File: config.mk
export PLATFORM = asap7
export DESIGN_NAME = io_periph_flat
export DESIGN_NICKNAME = d
export VERILOG_FILES = /design/src/rtl/io_periph_if.sv /design/src/rtl/io_periph.sv /design/src/flat_wrapper.sv
export SDC_FILE = /design/constraint.sdc
export NUM_CORES = 1
export LEC_CHECK = 0
export ABC_AREA = 1
export BUFFER_PORTS_ARGS = -buffer_cell BUFx2_ASAP7_75t_R
export CORE_MARGIN = 1
export CORE_UTILIZATION = 55
export CORNER = BC
export DETAILED_ROUTE_END_ITERATION = 12
export PLACE_DENSITY = 0.82
export SLEW_MARGIN = 5
export SYNTH_ARGS = -nofsm -noshare
export SYNTH_HDL_FRONTEND = slang
export SYNTH_SLANG_ARGS = --single-unit
File: constraint.sdc
# times in ps, capacitances in fF
create_clock -name clk -period 715 [get_ports clk]
set_clock_uncertainty 15 [all_clocks]
set_input_delay 143 -clock clk [delete_from_list [all_inputs] [get_ports clk]]
set_output_delay 143 -clock clk [all_outputs]
set_load 1 [all_outputs]
File: src/rtl/io_periph_if.sv
// IO-bus connection between the memory unit (master) and an IO responder (slave).
// Handshake: io_en acts as valid with an implied ready that is always 1; every strobed
// cycle completes at its rising edge, and read data appears on io_data_read one cycle later.
interface io_periph_if;
  logic [7:0]  io_addr;
  logic        io_en;
  logic        io_we;
  logic [31:0] io_data_write;
  logic [31:0] io_data_read;

  modport master (
    output io_addr, io_en, io_we, io_data_write,
    input  io_data_read
  );

  modport slave (
    input  io_addr, io_en, io_we, io_data_write,
    output io_data_read
  );
endinterface

File: src/rtl/io_periph.sv
// IO peripheral: ID, GPIO with input synchronizer, free-running/auto-reload timer with
// match interrupt, and a 16-word scratch RAM, all on a never-stalling word-addressed bus.
module io_periph #(
  parameter int GPIO_WIDTH = 16
) (
  input  logic                  clk,
  input  logic                  resetb,
  io_periph_if.slave            bus,
  input  logic [GPIO_WIDTH-1:0] gpio_in,
  output logic [GPIO_WIDTH-1:0] gpio_out,
  output logic                  irq
);

  localparam logic [31:0] ID_VALUE   = 32'h494F_0001;
  localparam logic [7:0]  A_ID       = 8'h00;
  localparam logic [7:0]  A_GPIO_OUT = 8'h01;
  localparam logic [7:0]  A_GPIO_IN  = 8'h02;
  localparam logic [7:0]  A_TCTRL    = 8'h03;
  localparam logic [7:0]  A_TCOUNT   = 8'h04;
  localparam logic [7:0]  A_TCMP     = 8'h05;
  localparam logic [7:0]  A_STATUS   = 8'h06;

  logic [7:0]            addr;
  logic [31:0]           wdata;
  logic                  wr_en;
  logic                  rd_en;
  logic                  is_scratch;

  logic [GPIO_WIDTH-1:0] sync_q1;
  logic [GPIO_WIDTH-1:0] sync_q2;
  logic [2:0]            tctrl;
  logic [31:0]           tcount;
  logic [31:0]           tcount_nxt;
  logic [31:0]           tcmp;
  logic                  match_q;
  logic                  match_nxt;
  logic                  match_hit;
  logic [31:0]           scratch [16];
  logic [31:0]           rd_val;

  logic t_en;
  logic t_auto;
  logic t_irqen;

  assign addr       = bus.io_addr;
  assign wdata      = bus.io_data_write;
  assign wr_en      = bus.io_en & bus.io_we;
  assign rd_en      = bus.io_en & ~bus.io_we;
  assign is_scratch = (addr[7:4] == 4'h1);

  assign t_en    = tctrl[0];
  assign t_auto  = tctrl[1];
  assign t_irqen = tctrl[2];

  // Match is judged on the pre-edge count, so it is seen the cycle after TCOUNT==TCMP.
  assign match_hit = t_en && (tcount == tcmp);

  always_comb begin
    tcount_nxt = tcount;
    if (wr_en && (addr == A_TCOUNT)) begin
      tcount_nxt = wdata;
    end else if (t_en) begin
      tcount_nxt = (match_hit && t_auto) ? 32'd0 : tcount + 32'd1;
    end
  end

  // A new match outranks a simultaneous write-1-to-clear.
  always_comb begin
    match_nxt = match_q;
    if (wr_en && (addr == A_STATUS) && wdata[0]) match_nxt = 1'b0;
    if (match_hit) match_nxt = 1'b1;
  end

  always_comb begin
    rd_val = '0;
    case (addr)
      A_ID:       rd_val = ID_VALUE;
      A_GPIO_OUT: rd_val[GPIO_WIDTH-1:0] = gpio_out;
      A_GPIO_IN:  rd_val[GPIO_WIDTH-1:0] = sync_q2;
      A_TCTRL:    rd_val[2:0] = tctrl;
      A_TCOUNT:   rd_val = tcount;
      A_TCMP:     rd_val = tcmp;
      A_STATUS:   rd_val[0] = match_q;
      default:    if (is_scratch) rd_val = scratch[addr[3:0]];
    endcase
  end

  always_ff @(posedge clk or negedge resetb) begin
    if (!resetb) begin
      sync_q1          <= '0;
      sync_q2          <= '0;
      gpio_out         <= '0;
      tctrl            <= '0;
      tcount           <= '0;
      tcmp             <= '0;
      match_q          <= 1'b0;
      bus.io_data_read <= '0;
    end else begin
      sync_q1 <= gpio_in;
      sync_q2 <= sync_q1;
      tcount  <= tcount_nxt;
      match_q <= match_nxt;
      if (wr_en) begin
        case (addr)
          A_GPIO_OUT: gpio_out <= wdata[GPIO_WIDTH-1:0];
          A_TCTRL:    tctrl    <= wdata[2:0];
          A_TCMP:     tcmp     <= wdata;
          default:    ;
        endcase
      end
      if (rd_en) bus.io_data_read <= rd_val;
    end
  end

  always_ff @(posedge clk or negedge resetb) begin
    if (!resetb) begin
      for (int i = 0; i < 16; i++) scratch[i] <= '0;
    end else if (wr_en && is_scratch) begin
      scratch[addr[3:0]] <= wdata;
    end
  end

  // Both terms are flops, so irq has no combinational path from the bus.
  assign irq = match_q & t_irqen;

endmodule

File: src/flat_wrapper.sv
// flat-port wrapper written by rule: the top's interface ports become plain ports
module io_periph_flat 
#(
  parameter int GPIO_WIDTH = 16
)
  (clk, resetb, gpio_in, gpio_out, irq, bus_io_addr, bus_io_en, bus_io_we, bus_io_data_write, bus_io_data_read);
  io_periph_if bus_i ();
  input  logic clk;
  input  logic resetb;
  input  logic [GPIO_WIDTH-1:0] gpio_in;
  output logic [GPIO_WIDTH-1:0] gpio_out;
  output logic irq;
  input wire logic [$bits(bus_i.io_addr)-1:0] bus_io_addr;
  input wire logic [$bits(bus_i.io_en)-1:0] bus_io_en;
  input wire logic [$bits(bus_i.io_we)-1:0] bus_io_we;
  input wire logic [$bits(bus_i.io_data_write)-1:0] bus_io_data_write;
  output wire logic [$bits(bus_i.io_data_read)-1:0] bus_io_data_read;
  assign bus_i.io_addr = bus_io_addr;
  assign bus_i.io_en = bus_io_en;
  assign bus_i.io_we = bus_io_we;
  assign bus_i.io_data_write = bus_io_data_write;
  assign bus_io_data_read = bus_i.io_data_read;
  io_periph #(.GPIO_WIDTH(GPIO_WIDTH)) u_core (.clk(clk), .resetb(resetb), .bus(bus_i), .gpio_in(gpio_in), .gpio_out(gpio_out), .irq(irq));
endmodule
# Word level (Yosys, flattened, before mapping)
# Cells that the tools add are included.
dict set report word_totals {
  regBits 660
  in_bits 60
  out_inout_bits 49
  elab_cells 72
}
dict set report op_classes {
  addsub 1
  order_cmp 2
  eq_ne 8
  muxes 16
  bitwise 5
  reduce_logical 16
}
# cell count
set ops {}
lappend ops {{$bwmux W512} 1}
lappend ops {{$mux W32} 7}
lappend ops {{$bmux W32 S4} 1}
lappend ops {{$demux W32 S4} 1}
lappend ops {{$pmux W13 S5} 1}
lappend ops {{$pmux W16 S4} 1}
lappend ops {{$add A32 B1 Y32 const B} 1}
lappend ops {{$eq A32 B32 Y1} 1}
lappend ops {{$eq A8 B3 Y1 const B} 3}
lappend ops {{$eq A8 B2 Y1 const B} 2}
lappend ops {{$pmux W2 S6} 1}
lappend ops {{$eq A8 B1 Y1 const B} 1}
lappend ops {{$logic_not A8 Y1} 1}
lappend ops {{$logic_and A1 B1 Y1} 7}
lappend ops {{$pmux W1 S7} 1}
lappend ops {{$reduce_and A2 Y1} 3}
lappend ops {{$ge A5 B5 Y1 const B} 1}
lappend ops {{$lt A5 B1 Y1 const B} 1}
lappend ops {{$not A4 Y5} 1}
lappend ops {{$eq A4 B1 Y1 const B} 1}
lappend ops {{$reduce_bool A2 Y1} 2}
lappend ops {{$reduce_or A4 Y1} 1}
lappend ops {{$and A1 B1 Y1} 3}
lappend ops {{$reduce_or A3 Y1} 1}
lappend ops {{3 further kinds} 4}

# Longest topological paths before layout
# Gate-level depths: netlist (run 1).
dict set report depth {
  depth_word 6
  ltp_mapped 11
  depth_no_buf 9
}

# Worst setup path before layout (run 1)
# No wires, ideal clock.
dict set report synth_timing {
  kind {in2reg}
  startpoint {input port bus_io_addr[6]}
  endpoint {register, netlist name u_core.bus.io_data_read[31]}
  setup_time_ps 15.4
  t_arrival_ps 291.3
  t_required_ps 684.6
  setup_slack_ps 393.2
  path_stages 8
  n_path_buf 2
  cell_sequence {NOR2x1 -> AND3x1 -> NAND2x2 -> NOR2x1 -> BUFx3 -> BUFx2 -> AOI221x1 -> AOI22x1}
}
dict set report synth_via {
  elab_chain_cells 3
  elab_cells_between_ends 11
  classes_between {7 x eq/ne; 2 x mux; 2 x reduce/logical}
}
# element line
set synth_lines {}
lappend synth_lines {{start: declaration} flat_wrapper.sv:13} ;# input wire logic [$bits(bus_i.io_addr)-1:0] bus_io_addr;
lappend synth_lines {{$eq A8 B2 Y1, or another cell as far along} io_periph.sv:76} ;# case (addr)
lappend synth_lines {{$reduce_or A4 Y1 (no line) / $mux W32 (equally long branches)} -}
lappend synth_lines {{$pmux W16 S4 (*)} io_periph.sv:76}
# Mark *: on every way between the ends. The rest lies on a longest branch, timed or not.
# A chain may end at the register's enable or synchronous reset.

# Worst setup path in the final report (run 1)
dict set report layout_timing {
  startpoint {input port bus_io_addr[3]}
  endpoint {register u_core.tcount[26]}
}
dict set report layout_via {
  elab_chain_cells 3
  elab_cells_between_ends 4
  classes_between {1 x eq/ne; 1 x mux; 2 x reduce/logical}
}
# element line
set layout_lines {}
lappend layout_lines {{$eq A8 B3 Y1 (*)} io_periph.sv:60} ;# if (wr_en && (addr == A_TCOUNT)) begin
lappend layout_lines {{$logic_and A1 B1 Y1 (*)} io_periph.sv:60}
lappend layout_lines {{$mux W32 / $reduce_bool A2 Y1 (equally long branches)} -}
lappend layout_lines {{end signal: assignment} io_periph.sv:101} ;# tcount <= tcount_nxt;
lappend layout_lines {{end: declaration} io_periph.sv:32} ;# logic [31:0] tcount;
# Marked as above.

==> metrics, run 1 <==
final-report max-slew violation count=109; ys async rst share=100.0%; total setup buffers inserted after CTS=0; Post-Layout Inst Area=535.6 um2; diode count=0; Post-Place Setup Slack=212.8 ps; Ports=109; CP max FO=33; multi-input logic area=215.0 um2; routed wl M3=5499 um; WL M2=3574 um; total number of vias=32,630; fin nets=3,837; top cell type's share of synthesized area=50.43%; CP max-delay cell=NAND2x1; max layer used=M7; Non-Filler Instances=4,079; final setup margin=268.6 ps; Skew-Pair Late Insertion Delay=75 ps; Reg clk slew, reported paths=13 ps; cell repeated most along the worst path=NAND2x1; mapped cell area=496.1 um2; DR vias/cell=7.999; Overflow after GRT=0; cell count after synthesis=3,214; CP Class=in -> reg; Fin. Hold Viols=0; core area=890.1 um2; Gates resized, CTS repair=0; ys flop type=DFFASRHQNx1; drt drc=0; synth cell count leaders=660 x DFFASRHQNx1, 624 x NOR2x1, 589 x AO21x1; DP Cell Count=4,017; Port Buf Inserts=108; slew margin rel.=-24.98%; Chip Width=32.03 um; DR iter-0 viols=997; outcome=finished, violations left; mean post-synth cell area=0.1544 um2; CP required=752 ps; unrepaired setup endpoints after global routing=no; Max clock buf depth=3; failing checks=slew limit; die area=1026 um2; CTS Hold Bufs=0; Root Buffer=BUFx8; H-tree levels=2; number of buffers created by CTS=34; ranking of synthesized cells by area=DFFASRHQNx1 50%, NOR2x1 11%, AO21x1 10%; Power Density=5572 nW/um2; area grow syn2layout=7.958%; dpl hpwl=6777 um; max cap viols=0; num rows=110; dpl cell area=521.5 um2; Avg WL per Cell=2.741 um; yosys synthesis warning count=1; Max Freq=2240 MHz; Setup violations, final=0; Yosys cell types=35; fin crit share=62.43%; DRT antenna net count=0; CP endpoint kind=register; most frequent cell after synthesis=DFFASRHQNx1; worst path bufs/invs=3; largest net degree at the start of global routing=146; total global-route track usage=12.82%; post-synthesis sequential element count=660; CTS sink count=660; number of global-route vias before repair=28,470; CP Cell Sequence=BUFx2 > INVx2 > AND2x2 > NAND2x2 > NOR2x2 > NAND2x1 > NAND2x1 > INVx1 > OAI21x1; CTS tree=done; setup_tns=0 ps; crit-path max cell delay=83 ps; first-pass GRT wire length=16,770 um; Die Y=32.03 um; PnR Total Power=2.985 mW; routed wire length=11,180 um; DR pass1 iterations=4; Peak supply drop=0.002936 V; WP data arrival=484 ps; WHS=13.33 ps; Starting Density=55.74%; Fill cells=4,181; share of cells above drive strength 1=12.31%; RD Place Congestion=0.5883; sequential-to-total area share from yosys stat=50.43%; Startpoint Class=input pin; clock period minus worst slack=446.4 ps; DR WL M4=1879 um; Finished Core Util=60.17%; Pleak=265.2 nW; worst slew pin tran=399.9 ps; delay-heaviest family, CP=simple AND/OR/NAND/NOR gates; Yosys top cell by area=DFFASRHQNx1; HP Class=reg -> reg; storage element area=250.2 um2
==> metal layers <==
| layer | global-route usage [%] | up-vias |
|---|---|---|
| M7 | 0.1829 | - |
| M6 | 0 | 4 |
| M5 | 1.697 | 10 |
| M4 | 2.958 | 184 |
| M3 | 26.05 | 3017 |
| M2 | 32.25 | 18210 |
| M1 | - | 11200 |
==> registers in the layout, indices dropped and copies added (netlist names) <==
register                 count
u_core.sync_q1              16
u_core.sync_q2              16
u_core.tctrl                 3
u_core.scratch             512
u_core.match_q               1
u_core.tcmp                 32
u_core.tcount               32
u_core.gpio_out             16
u_core.bus.io_data_read     32
==> area by class of cell <==
type | count | share of cell area [%]
inverters | 162 | 1.358
clock inverters | 11 | 0.1769
clock buffers | 51 | 2.464
repair buffers | 146 | 2.251
tie cells | 660 | 5.390
multi-input cells | 2113 | 40.15
flip-flops and latches | 660 | 46.71
well taps | 276 | 1.503
==> final timing paths <==
path | start | end | slack [ps] | cells past startpoint
max in group asynchronous | resetb | u_core.scratch[193] | 384 | 2
setup reg to reg | u_core.tcount[18] | u_core.tcount[23] | 391 | 7
setup / recovery | bus_io_addr[3] | u_core.tcount[26] | 269 | 9
min in group asynchronous | resetb | u_core.scratch[405] | 55 | 1
hold / removal | u_core.sync_q1[5] | u_core.sync_q2[5] | 13 | 1
hold reg to reg | u_core.sync_q1[5] | u_core.sync_q2[5] | 13 | 1
==> layout by cell type (no fill, tap or decap), drive strengths merged <==
master / netlist / final
AOI21: 25 / 25
DFFASRHQN: 660 / 660
XOR2: 29 / 29
AOI22: 16 / 16
OAI21: 134 / 134
OA22: 20 / 20
NAND3: 6 / 6
AO21: 589 / 589
OA21: 104 / 104
OR2: 33 / 33
AND3: 32 / 32
XNOR2: 20 / 20
INV: 162 / 173
NOR3: 13 / 13
OAI22: 237 / 237
AND2: 14 / 14
TIEHI: 1 / 660
AO31: 1 / 1
AND4: 6 / 6
BUF: 278 / 197
AOI221: 7 / 7
AND5: 1 / 1
NOR2: 646 / 646
OR4: 13 / 13
NAND2: 167 / 167
==> report_power, final <==
group / internal (mW) / switching, mW / total (mW)
Clock: 0.521 / 0.492 / 1.01
Combinational: 0.254 / 0.311 / 0.565
Sequential: 1.30 / 0.105 / 1.41
Total: 2.08 / 0.908 / 2.98
==> kinds of logic after synthesis <==
family,after synthesis,share of synthesized area (%)
compound gates,1133,24.62
xor+xnor,49,1.584
other cells,1,0.008816
buf+inv,440,6.224
flops,660,50.43
simple gates,931,17.13
Note: power is estimated with default switching activity, not from simulation.
==> run 2, diff against run 1 <==
Clock period 715 ps to 430 ps, I/O delays scaled along.
==> run 2 against run 1 <==
Compared with the run above:
- the run now ends clean
- critical path depth is the same
- combinational power is 67% higher
- clock-buffer cell count unchanged
- routed wire length grew 2.4%
- utilization rose by 0.78 points
- largest power group unchanged
- first-iteration DRC count shrank 2.9%
- highest routed layer is now M5
- clock power rose by 66%
==> metrics, run 2 (synthesis gave the netlist of run 1 again) <==
total global-route track usage=13.15% (was 12.82%); Peak supply drop=0.004115 V (was 0.002936 V); Reg clk slew, reported paths=17 ps (was 13 ps); final-report max-slew violation count=0 (was 109); Die Y=32.03 um (unchanged); fin crit share=70.72%; H-tree levels=2 (unchanged); Finished Core Util=60.95% (was 60.17%); routed wire length=11,450 um (was 11,180 um); CTS tree=done (unchanged); slew margin rel.=11.13% (was -24.98%); HP Class=in -> reg (was reg -> reg); total number of vias=33,150 (was 32,630); num rows=110 (unchanged); Ports=109 (unchanged); diode count=0 (unchanged); Fill cells=4,181 (unchanged); DR pass1 iterations=7 (was 4); RD Place Congestion=0.5809 (was 0.5883); setup_tns=0 ps (unchanged); worst path bufs/invs=2 (was 3); Power Density=9132 nW/um2 (was 5572 nW/um2); number of buffers created by CTS=34 (unchanged); DR iter-0 viols=968 (was 997); worst slew pin tran=284.4 ps (was 399.9 ps); Skew-Pair Late Insertion Delay=75 ps (about the same); Max Freq=3289 MHz; Startpoint Class=register (was input pin); max reg flops=512 (unchanged); commonest cells after routing, fill and taps aside=660 x DFFASRHQNx1, 660 x TIEHIx1, 624 x NOR2x1 (unchanged); area grow syn2layout=9.357% (was 7.958%); Setup violations, final=0 (unchanged); max cap viols=0 (unchanged); Root Buffer=BUFx8 (unchanged); final setup margin=125.9 ps (was 268.6 ps); CP required=471 ps (was 752 ps); DRT antenna net count=0 (unchanged); delay-heaviest family, CP=compound AO/OA/AOI/OAI gates (was simple AND/OR/NAND/NOR gates); Max clock buf depth=3 (unchanged); crit-path max cell delay=61 ps (was 83 ps); CP endpoint kind=register (unchanged); CP Class=reg -> reg (was in -> reg); Post-Place Setup Slack=89.84 ps (was 212.8 ps); outcome=finished, final reports clean (was finished, violations left); fin nets=3,899 (was 3,837); Overflow after GRT=0 (unchanged); CP Cell Sequence=INVx1 > AOI22x1 > NAND2x1 > NOR2x1 > NAND2x1 > NOR2x1 > AO21x1 > BUFx6f > OAI21x1 (was BUFx2 > INVx2 > AND2x2 > NAND2x2 > NOR2x2 > NAND2x1 > NAND2x1 > INVx1 > OAI21x1); DR vias/cell=8.010 (was 7.999); Avg WL per Cell=2.768 um (was 2.741 um); number of global-route vias before repair=28,930 (was 28,470); WP data arrival=346 ps (was 484 ps); core area=890.1 um2 (unchanged); Gates resized, CTS repair=0 (unchanged); unrepaired setup endpoints after global routing=no (unchanged); Fin. Hold Viols=0 (unchanged); dpl hpwl=7369 um (was 6777 um); Chip Width=32.03 um (unchanged); Port Buf Inserts=108 (unchanged); drt drc=0 (unchanged); Starting Density=55.74% (unchanged); CTS sink count=660 (unchanged); Largest Register=u_core.scratch (unchanged); first-pass GRT wire length=17,160 um (was 16,770 um); clock period minus worst slack=304.1 ps; Pleak=273.3 nW (was 265.2 nW); CP max-delay cell=DFFASRHQNx1 (was NAND2x1); share of cells above drive strength 1=13.65% (was 12.31%); largest net degree at the start of global routing=139 (was 146); die area=1026 um2 (unchanged); CP max FO=13 (was 33)
==> run 2: cell types whose count changed in the layout (fill, tap and decap cells not counted), sizes merged <==
cell	previous run	this run
BUF	197	259
INV	173	170
==> run 2: power by group <==
group,internal (mW),switching (mW)
Combinational,0.417,0.525
Sequential,2.16,0.174
Clock,0.876,0.803
==> run 2: layout make-up <==
| class | count | area (um2) | share of cell area (%) |
|---|---|---|---|
| Inverter | 162 | 7.275 | 1.341 |
| Clock buffer | 51 | 13.40 | 2.470 |
| Sequential cell | 660 | 250.2 | 46.11 |
| Tap cell | 276 | 8.048 | 1.483 |
| Multi-Input combinational cell | 2113 | 215.0 | 39.63 |
| Timing Repair Buffer | 208 | 19.10 | 3.520 |
| Clock inverter | 8 | 0.6415 | 0.1182 |
| Tie cell | 660 | 28.87 | 5.321 |
==> run 2: repair_timing <==
action,in CTS,in global routing
hold buffers,16,1
endpoints found under the hold margin,16,1
endpoints found under the setup margin,0,0
setup buffers,0,0
==> run 2: worst paths after layout <==
check	startpoint	to	slack, ps	depth (start not counted)
worst max-delay path	u_core.tcount[14]	u_core.tcount[5]	126	9
worst min-delay path	gpio_in[9]	u_core.sync_q1[9]	7	2
worst max register to register	u_core.tcount[14]	u_core.tcount[5]	126	9
worst min register to register	u_core.sync_q1[1]	u_core.sync_q2[1]	13	1
max in group asynchronous	resetb	u_core.scratch[384]	188	3
min in group asynchronous	resetb	u_core.scratch[447]	15	2
==> run 2: through the flow <==
stage	hold WS (ps)	power, mW	cell area [um2]	cells
after floorplan	15.83	3.134	525.0	3873
after global placement	15.87	3.293	527.3	4062
after detailed placement	16.18	3.303	527.3	4062
after CTS	0.2321	4.939	542.5	4137
after global routing	2.111	5.053	542.6	4138
final	7.165	4.955	542.6	4138
==> run 2: layer usage <==
layer | track usage, % | routed length (um) | vias up | share of wire, %
M2 | 32.39 | 3502 | 18580 | 31
M3 | 26.88 | 5695 | 3063 | 50
M6 | 0 | 0 | 0 | 0
M7 | 0 | 0 | - | 0
M4 | 3.560 | 2028 | 177 | 18
M5 | 1.848 | 224 | 0 | 2.0
M1 | - | - | 11330 | -
==> run 3, diff against run 2 <==
Clock period 430 ps to 285 ps, I/O delays scaled along.
==> run 3 against run 2 <==
Compared with the run above:
- die area unchanged
- routed wire length up 0.92%
- cell area up 2.7%
- critical path depth unchanged
- flip-flop and latch count unchanged
- hold slack worse by 2.8 ps
- via count up 2.5%
- sequential share of layout area down 1.2 points
- critical path type unchanged
- largest cell class unchanged
- largest power group unchanged
==> metrics, run 3 (synthesis gave the netlist of run 1 again) <==
outcome=finished, final reports clean (unchanged); PnR Total Power=7.622 mW (was 4.955 mW); end of the worst hold path=u_core.scratch[498] (was u_core.sync_q1[9]); largest net degree at the start of global routing=64 (was 139); DRT antenna net count=0 (unchanged); Fill cells=4,124 (was 4,181); Startpoint Class=register (unchanged); slew margin rel.=38.94% (was 11.13%); CTS sink count=660 (unchanged); Root Buffer=BUFx8 (unchanged); Max Freq=3837 MHz (was 3289 MHz); Setup violations, final=0 (unchanged); number of buffers created by CTS=34 (unchanged); total number of vias=33,970 (was 33,150); Peak supply drop=0.006115 V (was 0.004115 V); HP Class=in -> reg (unchanged); drt drc=0 (unchanged); Chip Width=32.03 um (unchanged); R2R cell count=9 (unchanged); WP data arrival=302 ps (was 346 ps); Power Density=13,670 nW/um2 (was 9132 nW/um2); DR vias/cell=7.949 (was 8.010); Pleak=288.9 nW (was 273.3 nW); max reg flops=512 (unchanged); H-tree levels=2 (unchanged); Starting Density=55.74% (unchanged); R2R setup slack=24 ps (was 126 ps); number of global-route vias before repair=30,130 (was 28,930); worst slew pin tran=195.4 ps (was 284.4 ps); Reg clk slew, reported paths=19 ps (was 17 ps); RD Place Congestion=0.5905 (was 0.5809); core area=890.1 um2 (unchanged); Port Buf Inserts=108 (unchanged); max cap viols=0 (unchanged); clock period minus worst slack=260.6 ps (was 304.1 ps); diode count=0 (unchanged); routed wire length=11,560 um (was 11,450 um); total setup buffers inserted after CTS=0 (unchanged); first-pass GRT wire length=17,600 um (was 17,160 um); fin nets=4,033 (was 3,899); DR iter-0 viols=1,018 (was 968); storage element area=250.2 um2 (unchanged); Avg WL per Cell=2.704 um (was 2.768 um); setup_tns=0 ps (unchanged); Die Y=32.03 um (unchanged); final-report max-slew violation count=0 (unchanged); CP required=326 ps (was 471 ps); worst hold start=bus_io_data_write[18] (was gpio_in[9]); FF-to-FF End=u_core.tcount[28] (was u_core.tcount[5]); dpl hpwl=7661 um (was 7369 um); area grow syn2layout=12.34% (was 9.357%); Reg-to-Reg Start=u_core.tcount[2] (was u_core.tcount[14]); CP endpoint kind=register (unchanged); multi-input logic area=215.0 um2 (unchanged); CP max FO=7 (was 13); Largest Register=u_core.scratch (unchanged); cell depth of the worst hold path=2 (unchanged); CTS tree=done (unchanged); Max clock buf depth=3 (unchanged); fin crit share=91.46% (was 70.72%); Gates resized, CTS repair=0 (unchanged); CTS Hold Bufs=70 (was 16); die area=1026 um2 (unchanged); Overflow after GRT=0 (unchanged); total global-route track usage=13.44% (was 13.15%); Fin. Hold Viols=0 (unchanged); num rows=110 (unchanged); Skew-Pair Late Insertion Delay=74 ps (was 75 ps); unrepaired setup endpoints after global routing=no (unchanged); Ports=109 (unchanged); CP Class=reg -> reg (unchanged); commonest cells after routing, fill and taps aside=660 x DFFASRHQNx1, 660 x TIEHIx1, 624 x NOR2x1 (unchanged); Crit. Startpoint=u_core.tcount[2] (was u_core.tcount[14]); share of cells above drive strength 1=16.58% (was 13.65%); DR pass1 iterations=4 (was 7)
-- run 3: changes by cell type in the layout (fill, tap and decap cells not counted), sizes merged --
cell / previous run / this run
BUF: 259 / 399
INV: 170 / 166
-- run 3: final cells by class --
cell class	count	area share, %
Clock inverter	4	0.05755
Tap cell	276	1.444
Timing Repair Buffer	342	5.946
Sequential cell	660	44.89
Inverter	162	1.305
Multi-Input combinational cell	2113	38.58
Clock buffer	57	2.598
Tie cell	660	5.180
-- run 3: worst max-delay path by stage --
stage	end	slack [ps]	depth (start not counted)
finish	u_core.tcount[28]	24	9
global route	u_core.tcount[28]	18	9
CTS	u_core.tcount[28]	27	9
global placement	u_core.tcount[19]	8	10
floorplan	u_core.tcount[28]	47	9
detailed placement	u_core.tcount[19]	6	10
-- run 3: power by group --
part | internal [mW] | leakage (nW) | switching, mW
registers | 3.25 | 82.8 | 0.251
logic | 0.677 | 192 | 0.819
clock network | 1.42 | 14.4 | 1.21
total | 5.34 | 289 | 2.28
-- run 3: through the flow --
step	hold WS (ps)	setup WS [ps]	cells	instance area, um2	utilization [%]
after floorplan	15.83	47.08	3873	525.0	-
after global placement	15.85	8.189	4143	537.4	60.38
after detailed placement	16.30	5.737	4143	537.4	60.38
after CTS	0.8425	26.87	4274	557.4	62.62
after global routing	2.511	17.67	4274	557.4	62.62
final	4.317	24.35	4274	557.4	62.62
-- run 3: critical path: stages, from the launching register on --
cell	delay (ps)
DFFASRHQNx1	57
NOR2x1	20
NAND2x2	19
NOR2x2	14
NAND2x2	25
NOR2x2	25
NAND2x2	17
XOR2x2	27
NAND2x1	7
OAI21x1	10
-- run 3: per-layer routing --
layer	vias to the layer above	GRT usage, %	wire [um]
M5	6	1.682	206
M4	199	2.884	1976
M6	0	0	7
M7	-	0.005379	0
M1	11600	-	-
M2	19050	33.21	3551
M3	3125	28.12	5814
